**src/rtl/vec_mul_pkg.sv**
```systemverilog
// Shared types and default sizing for the 16x16 vector-multiplier control path.
package vec_mul_pkg;

    localparam int unsigned DEF_ADDRESSSIZE  = 10;
    localparam int unsigned DEF_PIPE_LATENCY = 17;
    localparam int unsigned DEF_CNT_BW       = 11;

    typedef enum logic [2:0] {
        IDLE   = 3'd0,
        WAIT_W = 3'd1,
        POP    = 3'd2,
        RELOAD = 3'd3,
        STREAM = 3'd4,
        DRAIN  = 3'd5,
        FINISH = 3'd6
    } seq_state_t;

endpackage

```
**src/rtl/vec_mul_sequencer_valid_delay_line.sv**
```systemverilog
// Fixed-depth 1-bit valid shift register with synchronous clear.
// any_set flags entries still travelling upstream of the output stage.
module valid_delay_line #(
    parameter int unsigned DEPTH = 17
) (
    input  logic clk,
    input  logic clr,
    input  logic din,
    output logic dout,
    output logic any_set
);

    logic [DEPTH-1:0] sr;

    generate
        if (DEPTH == 1) begin : g_single
            always_ff @(posedge clk) begin
                if (clr) sr <= '0;
                else     sr <= din;
            end
            assign any_set = 1'b0;
        end else begin : g_multi
            always_ff @(posedge clk) begin
                if (clr) sr <= '0;
                else     sr <= {sr[DEPTH-2:0], din};
            end
            assign any_set = |sr[DEPTH-2:0];
        end
    endgenerate

    assign dout = sr[DEPTH-1];

endmodule

```
**src/rtl/vec_mul_sequencer.sv**
```systemverilog
// Run controller for the 16x16 vector multiplier: weight pop/reload, vector
// issue, delayed result writes. SEQ_PERF_COUNTER_EN adds the run_cycles port.
module vec_mul_sequencer
    import vec_mul_pkg::*;
#(
    parameter int unsigned ADDRESSSIZE  = DEF_ADDRESSSIZE,
    parameter int unsigned PIPE_LATENCY = DEF_PIPE_LATENCY,
    parameter int unsigned CNT_BW       = DEF_CNT_BW
) (
    input  logic                   clk,
    input  logic                   rstn,
    input  logic                   start,
    input  logic [ADDRESSSIZE-1:0] base_addr,
    input  logic [CNT_BW-1:0]      vec_count,
    input  logic                   fifo_empty,
    output logic                   fifo_read_enable,
    output logic                   weight_reload,
    output logic [ADDRESSSIZE-1:0] ub_address,
    output logic                   ub_read_valid,
    output logic                   res_write_enable,
    output logic [ADDRESSSIZE-1:0] res_write_addr,
    output logic                   busy,
    output logic                   done
`ifdef SEQ_PERF_COUNTER_EN
    ,
    output logic [31:0]            run_cycles
`endif
);

    seq_state_t             state_q, state_d;
    logic [ADDRESSSIZE-1:0] base_q, base_d;
    logic [CNT_BW-1:0]      count_q, count_d;
    logic [CNT_BW-1:0]      issue_q, issue_d;
    logic [CNT_BW-1:0]      wr_cnt_q, wr_cnt_d;
    logic [ADDRESSSIZE-1:0] wr_addr_q, wr_addr_d;
    logic [ADDRESSSIZE-1:0] ub_address_d;
    logic                   in_flight;
    logic                   writes_done;
    logic [CNT_BW-1:0]      last_idx;
    logic                   dl_clr;

    assign dl_clr         = ~rstn;
    assign last_idx       = count_q - CNT_BW'(1);
    assign writes_done    = (wr_cnt_q + CNT_BW'(res_write_enable)) == count_q;
    assign res_write_addr = wr_addr_q;

    // Valid travels alongside the array pipeline; its tail is the write strobe.
    valid_delay_line #(
        .DEPTH (PIPE_LATENCY)
    ) u_valid_delay (
        .clk     (clk),
        .clr     (dl_clr),
        .din     (ub_read_valid),
        .dout    (res_write_enable),
        .any_set (in_flight)
    );

    // Next-state and next-output decode.
    always_comb begin
        state_d   = state_q;
        base_d    = base_q;
        count_d   = count_q;
        issue_d   = issue_q;
        wr_cnt_d  = wr_cnt_q;
        wr_addr_d = wr_addr_q;

        if (res_write_enable) begin
            wr_cnt_d  = wr_cnt_q + CNT_BW'(1);
            wr_addr_d = wr_addr_q + ADDRESSSIZE'(1);
        end

        case (state_q)
            IDLE: begin
                if (start) begin
                    base_d    = base_addr;
                    count_d   = vec_count;
                    issue_d   = '0;
                    wr_cnt_d  = '0;
                    wr_addr_d = '0;
                    state_d   = (vec_count == '0) ? FINISH : WAIT_W;
                end
            end
            WAIT_W: if (!fifo_empty) state_d = POP;
            POP:    state_d = RELOAD;
            RELOAD: begin
                state_d = STREAM;
                issue_d = '0;
            end
            STREAM: begin
                if (issue_q == last_idx) state_d = DRAIN;
                else                     issue_d = issue_q + CNT_BW'(1);
            end
            // Leave once the write landing now is the last one owed.
            DRAIN:  if (!in_flight && writes_done) state_d = FINISH;
            FINISH: state_d = IDLE;
            default: state_d = IDLE;
        endcase

        ub_address_d = (state_d == STREAM) ? base_d + ADDRESSSIZE'(issue_d) : '0;
    end

    // State, run context and registered Moore outputs.
    always_ff @(posedge clk) begin
        if (!rstn) begin
            state_q          <= IDLE;
            base_q           <= '0;
            count_q          <= '0;
            issue_q          <= '0;
            wr_cnt_q         <= '0;
            wr_addr_q        <= '0;
            fifo_read_enable <= 1'b0;
            weight_reload    <= 1'b0;
            ub_address       <= '0;
            ub_read_valid    <= 1'b0;
            busy             <= 1'b0;
            done             <= 1'b0;
        end else begin
            state_q          <= state_d;
            base_q           <= base_d;
            count_q          <= count_d;
            issue_q          <= issue_d;
            wr_cnt_q         <= wr_cnt_d;
            wr_addr_q        <= wr_addr_d;
            fifo_read_enable <= (state_d == POP);
            weight_reload    <= (state_d == RELOAD);
            ub_address       <= ub_address_d;
            ub_read_valid    <= (state_d == STREAM);
            busy             <= (state_d != IDLE);
            done             <= (state_d == FINISH);
        end
    end

`ifdef SEQ_PERF_COUNTER_EN
    // Counts every non-IDLE clock of the run, held in IDLE, saturating.
    always_ff @(posedge clk) begin
        if (!rstn) begin
            run_cycles <= '0;
        end else if (state_q == IDLE) begin
            if (start) run_cycles <= '0;
        end else if (run_cycles != '1) begin
            run_cycles <= run_cycles + 32'd1;
        end
    end
`endif

endmodule

```
**config.mk**
```make
export PLATFORM = asap7
export DESIGN_NAME = vec_mul_sequencer
export DESIGN_NICKNAME = d
export VERILOG_FILES = /design/src/rtl/vec_mul_pkg.sv /design/src/rtl/vec_mul_sequencer_valid_delay_line.sv /design/src/rtl/vec_mul_sequencer.sv
export SDC_FILE = /design/constraint.sdc
export NUM_CORES = 1
export LEC_CHECK = 0
export ABC_AREA = 1
export BUFFER_PORTS_ARGS = -buffer_cell BUFx2_ASAP7_75t_R
export CAP_MARGIN = 20
export CORE_MARGIN = 1
export CORE_UTILIZATION = 40
export CORNER = TC
export CTS_CLUSTER_SIZE = 8
export DETAILED_ROUTE_END_ITERATION = 7
export SYNTH_ARGS = -nofsm -noshare
export SYNTH_HDL_FRONTEND = slang
export SYNTH_SLANG_ARGS = --single-unit
export TNS_END_PERCENT = 5
```
**constraint.sdc**
```tcl
# times in ps, capacitances in fF
create_clock -name clk -period 530 [get_ports clk]
set_clock_uncertainty 10 [all_clocks]
set_input_delay 79.5 -clock clk [delete_from_list [all_inputs] [get_ports clk]]
set_output_delay 79.5 -clock clk [all_outputs]
set_load 1 [all_outputs]
```
==> impl_results.md, run 1 <==
* Share of layout cells above drive strength 1 at 0.291
* Reg-to-reg startpoint: count_q[0]$_SDFFE_PN0P_
* Worst EP arrival at between 500 and 600 ps
* Max-cap viol count at 0
* Crit. End Element: flip-flop
* Top cell type's share of synthesized area at 0.309
* Crit path max fanout at 6
* Clk slew on worst S/H paths at about 28 ps
* Slew margin rel. at 0.607
* Worst setup path class: reg -> reg
* Via count at around 5500
* Worst hold path startpoint: vec_count[10]
* Largest area contributor in the netlist: DFFHQNx1
* CTS HTree Levels at 3
* Skew-Pair Late Insertion Delay at roughly 67 ps
* Final setup violation count at 0
* Minimum clock period at slightly above 500 ps
* IO Port Bufs at 50
* Final Hold Viols at 0
* Tot GR Track Use at 0.0734
* Critical path origin: count_q[0]$_SDFFE_PN0P_
* CTS Buffer Depth at 2
* Startpoint Class: flip-flop
* Mean post-synth cell area at about 0.12 µm²
* Total die area at approximately 270 µm²
* Largest cells by area after synthesis: DFFHQNx1, NOR2x1, XOR2x2
* Fillers at roughly 1100
* ANT nets after route at 0
* Initial core utilization at 0.403
* Critical Path RT at approximately 570 ps
* Main synth FF type: DFFHQNx1
* Gpl congestion at 0.566
* DR WL/cell at around 1.8 µm
* Final Max Tran Viols at 0
* TritonCTS sink count at a little under 90
* Final core occ at 0.449
* Unique cell type count in the Yosys netlist at 35
* Nets@finish at just under 800
* TritonCTS clock tree: done
* DR pass1 iterations at 4
* Die span in x at between 15 and 20 µm
* #FFs+latches synth at 88
* Register area share after synthesis at 0.309
* VDD IR max at 0.00157 V
* # IOs at 51
* Number of global-route vias before repair at roughly 5400
* Syn Inst Count at 700
* Total negative slack at 0 ps
* # rows at 53
* Vias per std cell at ~6.3
* Diode count at 0
* Post-Place Cells at approximately 850
* First-pass GRT wire length at 2530 µm
* Pwr Density at roughly 5600 nW/µm²
* Remaining DRCs at 0
* Grt ovf at 0
* Pre-CTS setup slack at between 20 and 25 ps
* Initial DRC Count at 72
* LEAKAGE at around 81 nW
* Netlist Area Pre-Place at a little over 80 µm²
* Status: finished, final reports clean
* Pin count of the biggest net entering global routing at 34
* Fin crit share at 0.950
* Syn Nets at just over 700
* Unrepaired setup endpoints after global routing: no
* Most frequent cells in the layout: INVx1, NOR2x1, DFFHQNx1
* Post-CTS Resized at 0
* CORE AREA at 206 µm²
* Final Total Pwr at 513 µW
* Fmax at 1.99 GHz
* Synthesis-to-layout area growth at 11.3%
* Tightest Pin Transition at ~130 ps
* Most common cell after layout, fill and taps aside: INVx1
* HPWL after DPL at about 1300 µm
* TritonCTS Buffers at 9
* Fin worst setup slack at between 20 and 30 ps
* Final WL at 1530 µm
* YS warnings at 1
* Chip height at between 15 and 20 µm
* Non-Filler Instances at 870
* Clock root cell: BUFx4
* Async SR Flop Fraction at 0
* Worst min-delay path category: in -> reg
[report_power, final]
part	internal [mW]	leakage, nW	total (mW)	switching, mW
sequential	0.205	19.4	0.210	0.00495
combinational	0.0609	58.6	0.153	0.0921
clock	0.0791	3.13	0.150	0.0712
total	0.345	81.2	0.513	0.168
[layer usage]
| metal | wire length, µm | GRT usage | vias to the layer above |
|---|---|---|---|
| M7 | 0 | 0 | - |
| M6 | 0 | 0 | 0 |
| M5 | 49 | 0.0224 | 0 |
| M4 | 75 | 0.0159 | 50 |
| M3 | 749 | 0.149 | 184 |
| M2 | 658 | 0.169 | 2927 |
| M1 | - | - | 2293 |
[cells in the mapped netlist (all sizes together) (11+ instances only)]
| cell type | number |
|---|---|
| BUF | 21 |
| NAND2 | 50 |
| AO21 | 22 |
| INV | 125 |
| AOI21 | 38 |
| AND2 | 31 |
| OAI21 | 43 |
| OA21 | 28 |
| NOR2 | 127 |
| AND3 | 32 |
| DFFHQN | 88 |
| NAND3 | 11 |
| XOR2 | 40 |
[stage by stage]
stage	cell area, µm²	hold WS (ps)
2_1_floorplan	82.9	42.2
3_3_place_gp	89.3	43.4
3_5_place_dp	89.3	43.9
4_1_cts	92.0	22.1
5_1_grt	92.3	19.2
6_report	92.3	23.2
[sequential cells by signal (all words and copies together), names as in the netlist]
register          flops
ub_address           10
busy                  1
fifo_read_enable      1
done                  1
count_q              11
state_q               3
weight_reload         1
res_write_addr       10
u_valid_delay.sr     17
wr_cnt_q             11
issue_q              11
base_q               10
ub_read_valid         1
[area by class of cell]
type,instances,area (µm²),area share
clock inverters,2,0.642,0.00695
well taps,106,3.09,0.0335
clock buffers,14,2.08,0.0226
flip-flops and latches,88,25.7,0.278
inverters,125,5.55,0.0602
repair buffers,69,5.37,0.0581
multi-input cells,466,49.9,0.541
[worst max-delay path: stages, from the launching register on]
cell	delay, ps
DFFHQNx1	64
NAND2x2	26
NOR2x2	27
BUFx3	36
NAND3x2	20
AOI211x1	18
NOR2x1	33
INVx1	27
NAND2x2	26
AND3x1	36
OAI21x1	14
INVx1	21
FAx1	28
NOR2x1	19
OAI21x1	18
INVx2	14
NAND2x1	14
AO21x1	25
AOI21x1	12
[final timing paths]
path / end / slack [ps] / cells past startpoint
setup / recovery: ub_address[8]$_SDFF_PN0_ / 26 / 18
hold / removal: count_q[10]$_SDFFE_PN0P_ / 23 / 3
setup reg to reg: ub_address[8]$_SDFF_PN0_ / 26 / 18
hold reg to reg: u_valid_delay.sr[13]$_SDFF_PN0_ / 40 / 1
[cell families (layout without fill, tap and decap cells)]
group | Yosys count | in the layout | synth area share
simple gates | 281 | 281 | 0.326
buf+inv | 146 | 210 | 0.0888
compound gates | 135 | 135 | 0.179
flops | 88 | 88 | 0.309
xor+xnor | 48 | 48 | 0.0932
fa+ha+maj | 2 | 2 | 0.00404
[what timing repair did]
item                                    CTS  global route
hold buffers                              0             0
hold endpoints to repair                  0             0
endpoints found under the setup margin    0             1
setup buffers                             0             3
Power figures use the tool's default switching activity.
==> run 2: changes to the inputs <==
- CORE_ASPECT_RATIO: not set -> 1.4
==> impl_results.md, run 2 (synthesis gave the netlist of run 1 again) <==
* Most frequent cells in the layout: INVx1, NOR2x1, DFFHQNx1
* Highest routing layer actually used: M5
* Chip height at ~19 µm
* TritonCTS clock tree: done
* Fin crit share at 0.962
* Max reg flops at 17
* Clk slew on worst S/H paths at ~31 ps
* Tightest Pin Transition at ~120 ps
* ANT nets after route at 0
* TritonCTS Buffers at 9
* Grt ovf at 0
* TritonCTS sink count at 88
* Remaining DRCs at 0
* Synthesis-to-layout area growth at 11.4%
* Nets@finish at 784
* Worst hold path startpoint: vec_count[10]
* Final Hold Viols at 0
* Fillers at around 1100
* Post-CTS Setup Bufs at 0
* First-pass GRT wire length at 2540 µm
* WL M2 at between 500 and 600 µm
* Gpl congestion at approximately 0.55
* Pin count of the biggest net entering global routing at 34
* Hold_buf cts at 0
* Post-CTS Resized at 0
* Minimum clock period at ~510 ps
* Fmax at between 1.5 and 2 GHz
* Initial core utilization at 0.410
* M3 wire len at between 800 and 900 µm
* Reg with most FFs: u_valid_delay.sr
* Number of global-route vias before repair at about 5400
* Pwr Density at roughly 5300 nW/µm²
* Skew-Pair Late Insertion Delay at 70 ps
* Hold WS at 19.6 ps
* Vias per std cell at 6.15
* Total die area at ~270 µm²
* # rows at a little over 60
* Slew margin rel. at 0.617
* LEAKAGE at roughly 80 nW
* DR WL/cell at 1.78 µm
* Clock root cell: BUFx4
* Startpoint Class: flip-flop
* # IOs at between 50 and 60
* Initial DRC Count at 38
* Unrepaired setup endpoints after global routing: no
* Final setup violation count at 0
* Critical Path RT at around 570 ps
* Final WL at roughly 1600 µm
* Crit. End Element: flip-flop
* Worst min-delay path category: in -> reg
* DR pass1 iterations at 4
* Via count at 5458
* Die span in x at about 14 µm
* HPWL after DPL at 1290 µm
* Tot GR Track Use at 0.0744
* Worst EP arrival at between 500 and 600 ps
* Final Max Tran Viols at 0
* IO Port Bufs at 50
* VDD IR max at 0.00156 V
* CORE AREA at between 200 and 250 µm²
* CTS Buffer Depth at 2
* CTS HTree Levels at 3
* DR WL M4 at 73 µm
* Diode count at 0
* Share of layout cells above drive strength 1 at 0.290
* Max-cap viol count at 0
* Reg-to-reg startpoint: count_q[0]$_SDFFE_PN0P_
* Status: finished, final reports clean
* Critical path origin: count_q[0]$_SDFFE_PN0P_
* Worst setup path class: reg -> reg
* Total negative slack at 0 ps
* Crit path max fanout at 5
* Most common cell after layout, fill and taps aside: INVx1
[run 2: cell count changes in the layout (fill, tap and decap cells not counted), sizes merged]
cell     before  now
BUF          83   77
CKINVDC       2    3
INV         125  129
[run 2: layer usage]
| layer | GRT usage | vias to the layer above |
|---|---|---|
| M1 | - | 2289 |
| M2 | 0.149 | 2965 |
| M3 | 0.169 | 165 |
| M4 | 0.0169 | 39 |
| M5 | 0.0227 | 0 |
| M6 | 0 | 0 |
| M7 | 0 | - |
[run 2: stage by stage]
step	instances	setup WS [ps]	util	cell area [µm²]	power (mW)
2_1_floorplan	700	9.90	-	82.9	0.353
3_3_place_gp	869	28.2	0.444	89.8	0.370
3_5_place_dp	869	23.0	0.444	89.8	0.371
4_1_cts	885	20.6	0.455	92.2	0.490
5_1_grt	887	0	0.456	92.4	0.504
6_report	887	20.1	0.456	92.4	0.487
[run 2: power breakdown]
group | internal [mW] | switching (mW) | leakage, nW
combinational | 0.0601 | 0.0927 | 58.5
sequential | 0.204 | 0.00492 | 19.4
clock | 0.0412 | 0.0837 | 2.19
total | 0.306 | 0.181 | 80.1
[run 2: area by class of cell]
type,instances,area (µm²),share of cell area
Clock inverter,7,1.44,0.0156
Clock buffer,9,0.919,0.00994
Timing Repair Buffer,68,5.28,0.0571
Inverter,125,5.55,0.0601
Multi-Input combinational cell,466,49.9,0.540
Sequential cell,88,25.7,0.278
Tap cell,124,3.62,0.0391
[run 2: path summary, 6_finish.rpt]
kind,to,slack [ps],depth (start not counted)
setup reg to reg,ub_address[8]$_SDFF_PN0_,20,21
setup / recovery,ub_address[8]$_SDFF_PN0_,20,21
hold / removal,count_q[10]$_SDFFE_PN0P_,20,3
hold reg to reg,u_valid_delay.sr[7]$_SDFF_PN0_,38,1
[run 2: worst max-delay path: stages (launching register included)]
cell and delay, ps:
DFFHQNx1 66, BUFx3 30, INVx1 18, NAND2x1 19
INVx1 14, NAND2x1 15, NAND2x1 17, OAI21x1 12
NOR2x1 23, NAND2x2 24, NOR2x2 18, NAND2x2 20
AND3x1 36, OAI21x1 14, INVx1 21, FAx1 29
NOR2x1 19, OAI21x1 19, INVx2 15, NAND2x1 15
AO21x1 26, AOI21x1 12
==> run 3: changes to the inputs <==
- REMOVE_ABC_BUFFERS: not set -> 1
==> impl_results.md, run 3 (synthesis gave the netlist of run 1 again) <==
* WL M2 at 562 µm
* Max-cap viol count at 0
* Gpl congestion at around 0.56
* VDD IR max at between 0.0015 and 0.002 V
* IO Port Bufs at 50
* Pwr Density at around 5200 nW/µm²
* Initial core utilization at 0.410
* Startpoint Class: flip-flop
* Max incr delay on CP at between 60 and 70 ps
* Worst setup path class: reg -> reg
* Worst EP arrival at around 550 ps
* Placed cell area at 90.0 µm²
* Reg-to-reg startpoint: count_q[0]$_SDFFE_PN0P_
* Final Total Pwr at ~480 µW
* Via count at about 5400
* CORE AREA at 202 µm²
* Unrepaired setup endpoints after global routing: no
* TritonCTS Buffers at 9
* DR pass1 iterations at 2
* Final Hold Viols at 0
* Status: finished, final reports clean
* Die span in x at approximately 14 µm
* Clock root cell: BUFx4
* Worst min-delay path category: in -> reg
* DR WL/cell at approximately 1.7 µm
* Fin area at approximately 93 µm²
* Area of the multi-input gates at 49.9 µm²
* Share of layout cells above drive strength 1 at 0.300
* Reg with most FFs: u_valid_delay.sr
* Final WL at approximately 1600 µm
* Diode count at 0
* Reg2Reg Setup Slack at roughly 27 ps
* CP Capture Point: ub_address[8]$_SDFF_PN0_
* First-pass GRT wire length at roughly 2500 µm
* Initial DRC Count at between 50 and 60
* LEAKAGE at just over 80 nW
* Worst-case reg-to-reg path depth at 18
* TritonCTS sink count at 88
* Reg area at 25.7 µm²
* CTS HTree Levels at 3
* Total die area at between 200 and 300 µm²
* Critical path origin: count_q[0]$_SDFFE_PN0P_
* M3 wire len at between 800 and 900 µm
* Final setup violation count at 0
* Crit path max fanout at 8
* Minimum clock period at between 500 and 600 ps
* ANT nets after route at 0
* Final Max Tran Viols at 0
* Vias per std cell at 6.03
* Most frequent cells in the layout: NOR2x1, INVx1, DFFHQNx1
* Max reg flops at 17
* Number of global-route vias before repair at roughly 5400
* Clk slew on worst S/H paths at a little over 30 ps
* Chip height at between 15 and 20 µm
* CTS Buffer Depth at 2
* Skew-Pair Late Insertion Delay at between 60 and 70 ps
* Fin crit share at 0.949
* Worst path slowest cell: DFFHQNx1
* TritonCTS clock tree: done
* Grt ovf at 0
* Tot GR Track Use at 0.0737
* Most common cell after layout, fill and taps aside: NOR2x1
* Fillers at about 1100
* Slew margin rel. at 0.534
* FF-to-FF End: ub_address[8]$_SDFF_PN0_
* # rows at 62
* Fmax at slightly below 2 GHz
* Nets@finish at around 800
* Cell Chain, Critical Path: NAND2x2, NOR2x2, BUFx6f, NAND3x2, AOI211x1, NOR2x1, INVx1, NAND2x2, NOR2x1, OAI21x1, NAND2x2, FAx1, NOR2x1, OAI21x1, INVx2, NAND2x1, NAND3x1, AOI21x1
* Critical Path RT at 573 ps
* Remaining DRCs at 0
* Synthesis-to-layout area growth at 11.9%
* Crit. End Element: flip-flop
* HPWL after DPL at roughly 1300 µm
* # IOs at 51
* Tightest Pin Transition at 149 ps
* Pin count of the biggest net entering global routing at 28
* DR WL M4 at 70 µm
## run 3: changes by cell type in the layout (fill, tap and decap cells not counted), sizes merged
cell / delta
CKINVDC: -1
BUF: +9
## run 3: final cells by class
type / count / area share
Clock buffer: 10 / 0.0112
Clock inverter: 6 / 0.0110
Inverter: 125 / 0.0602
Multi-Input combinational cell: 466 / 0.538
Sequential cell: 88 / 0.276
Tap cell: 124 / 0.0390
Timing Repair Buffer: 76 / 0.0647
## run 3: report_power, final
part	switching (mW)	leakage, nW	total (mW)	internal, mW
registers	0.00476	19.4	0.209	0.205
clock network	0.0757	1.96	0.117	0.0412
logic	0.0938	59.4	0.158	0.0646
## run 3: worst min-delay path by stage
stage | startpoint | to | slack [ps] | cells after the start
after floorplan | u_valid_delay.sr[12]$_SDFF_PN0_ | u_valid_delay.sr[13]$_SDFF_PN0_ | 42 | 1
after global placement | u_valid_delay.sr[12]$_SDFF_PN0_ | u_valid_delay.sr[13]$_SDFF_PN0_ | 43 | 1
after detailed placement | u_valid_delay.sr[12]$_SDFF_PN0_ | u_valid_delay.sr[13]$_SDFF_PN0_ | 44 | 1
after CTS | vec_count[10] | count_q[10]$_SDFFE_PN0P_ | 21 | 3
after global routing | vec_count[10] | count_q[10]$_SDFFE_PN0P_ | 19 | 3
final | vec_count[10] | count_q[10]$_SDFFE_PN0P_ | 21 | 3
## run 3: what timing repair did
item,CTS,global route
endpoints found under the setup margin,0,2
resized for setup,0,3
hold buffers,0,0
setup buffers,0,7
## run 3: metrics by stage
step	setup TNS (ps)	hold slack, ps	cells	utilization	worst slack (ps)
2_1_floorplan	-114	42.3	679	-	-41.3
3_3_place_gp	0	43.2	872	0.445	27.2
3_5_place_dp	0	43.8	872	0.445	20.5
4_1_cts	0	20.9	888	0.455	17.0
5_1_grt	0	19.0	895	0.458	3.78
6_report	0	21.4	895	0.458	26.8
## run 3: critical path: cells and delay by family, from the launching register on
family,cells,cell delay [ps]
simple gates,10,223
compound gates,4,78
buf+inv,3,71
fa+ha+maj,1,36
flops,1,66
## run 3: per-layer routing
layer	up-vias	track usage	share of wire
M1	2306	-	-
M2	2912	0.140	0.36
M3	144	0.174	0.57
M4	34	0.0193	0.045
M5	0	0.0193	0.024
M6	0	0	0
M7	-	0	0
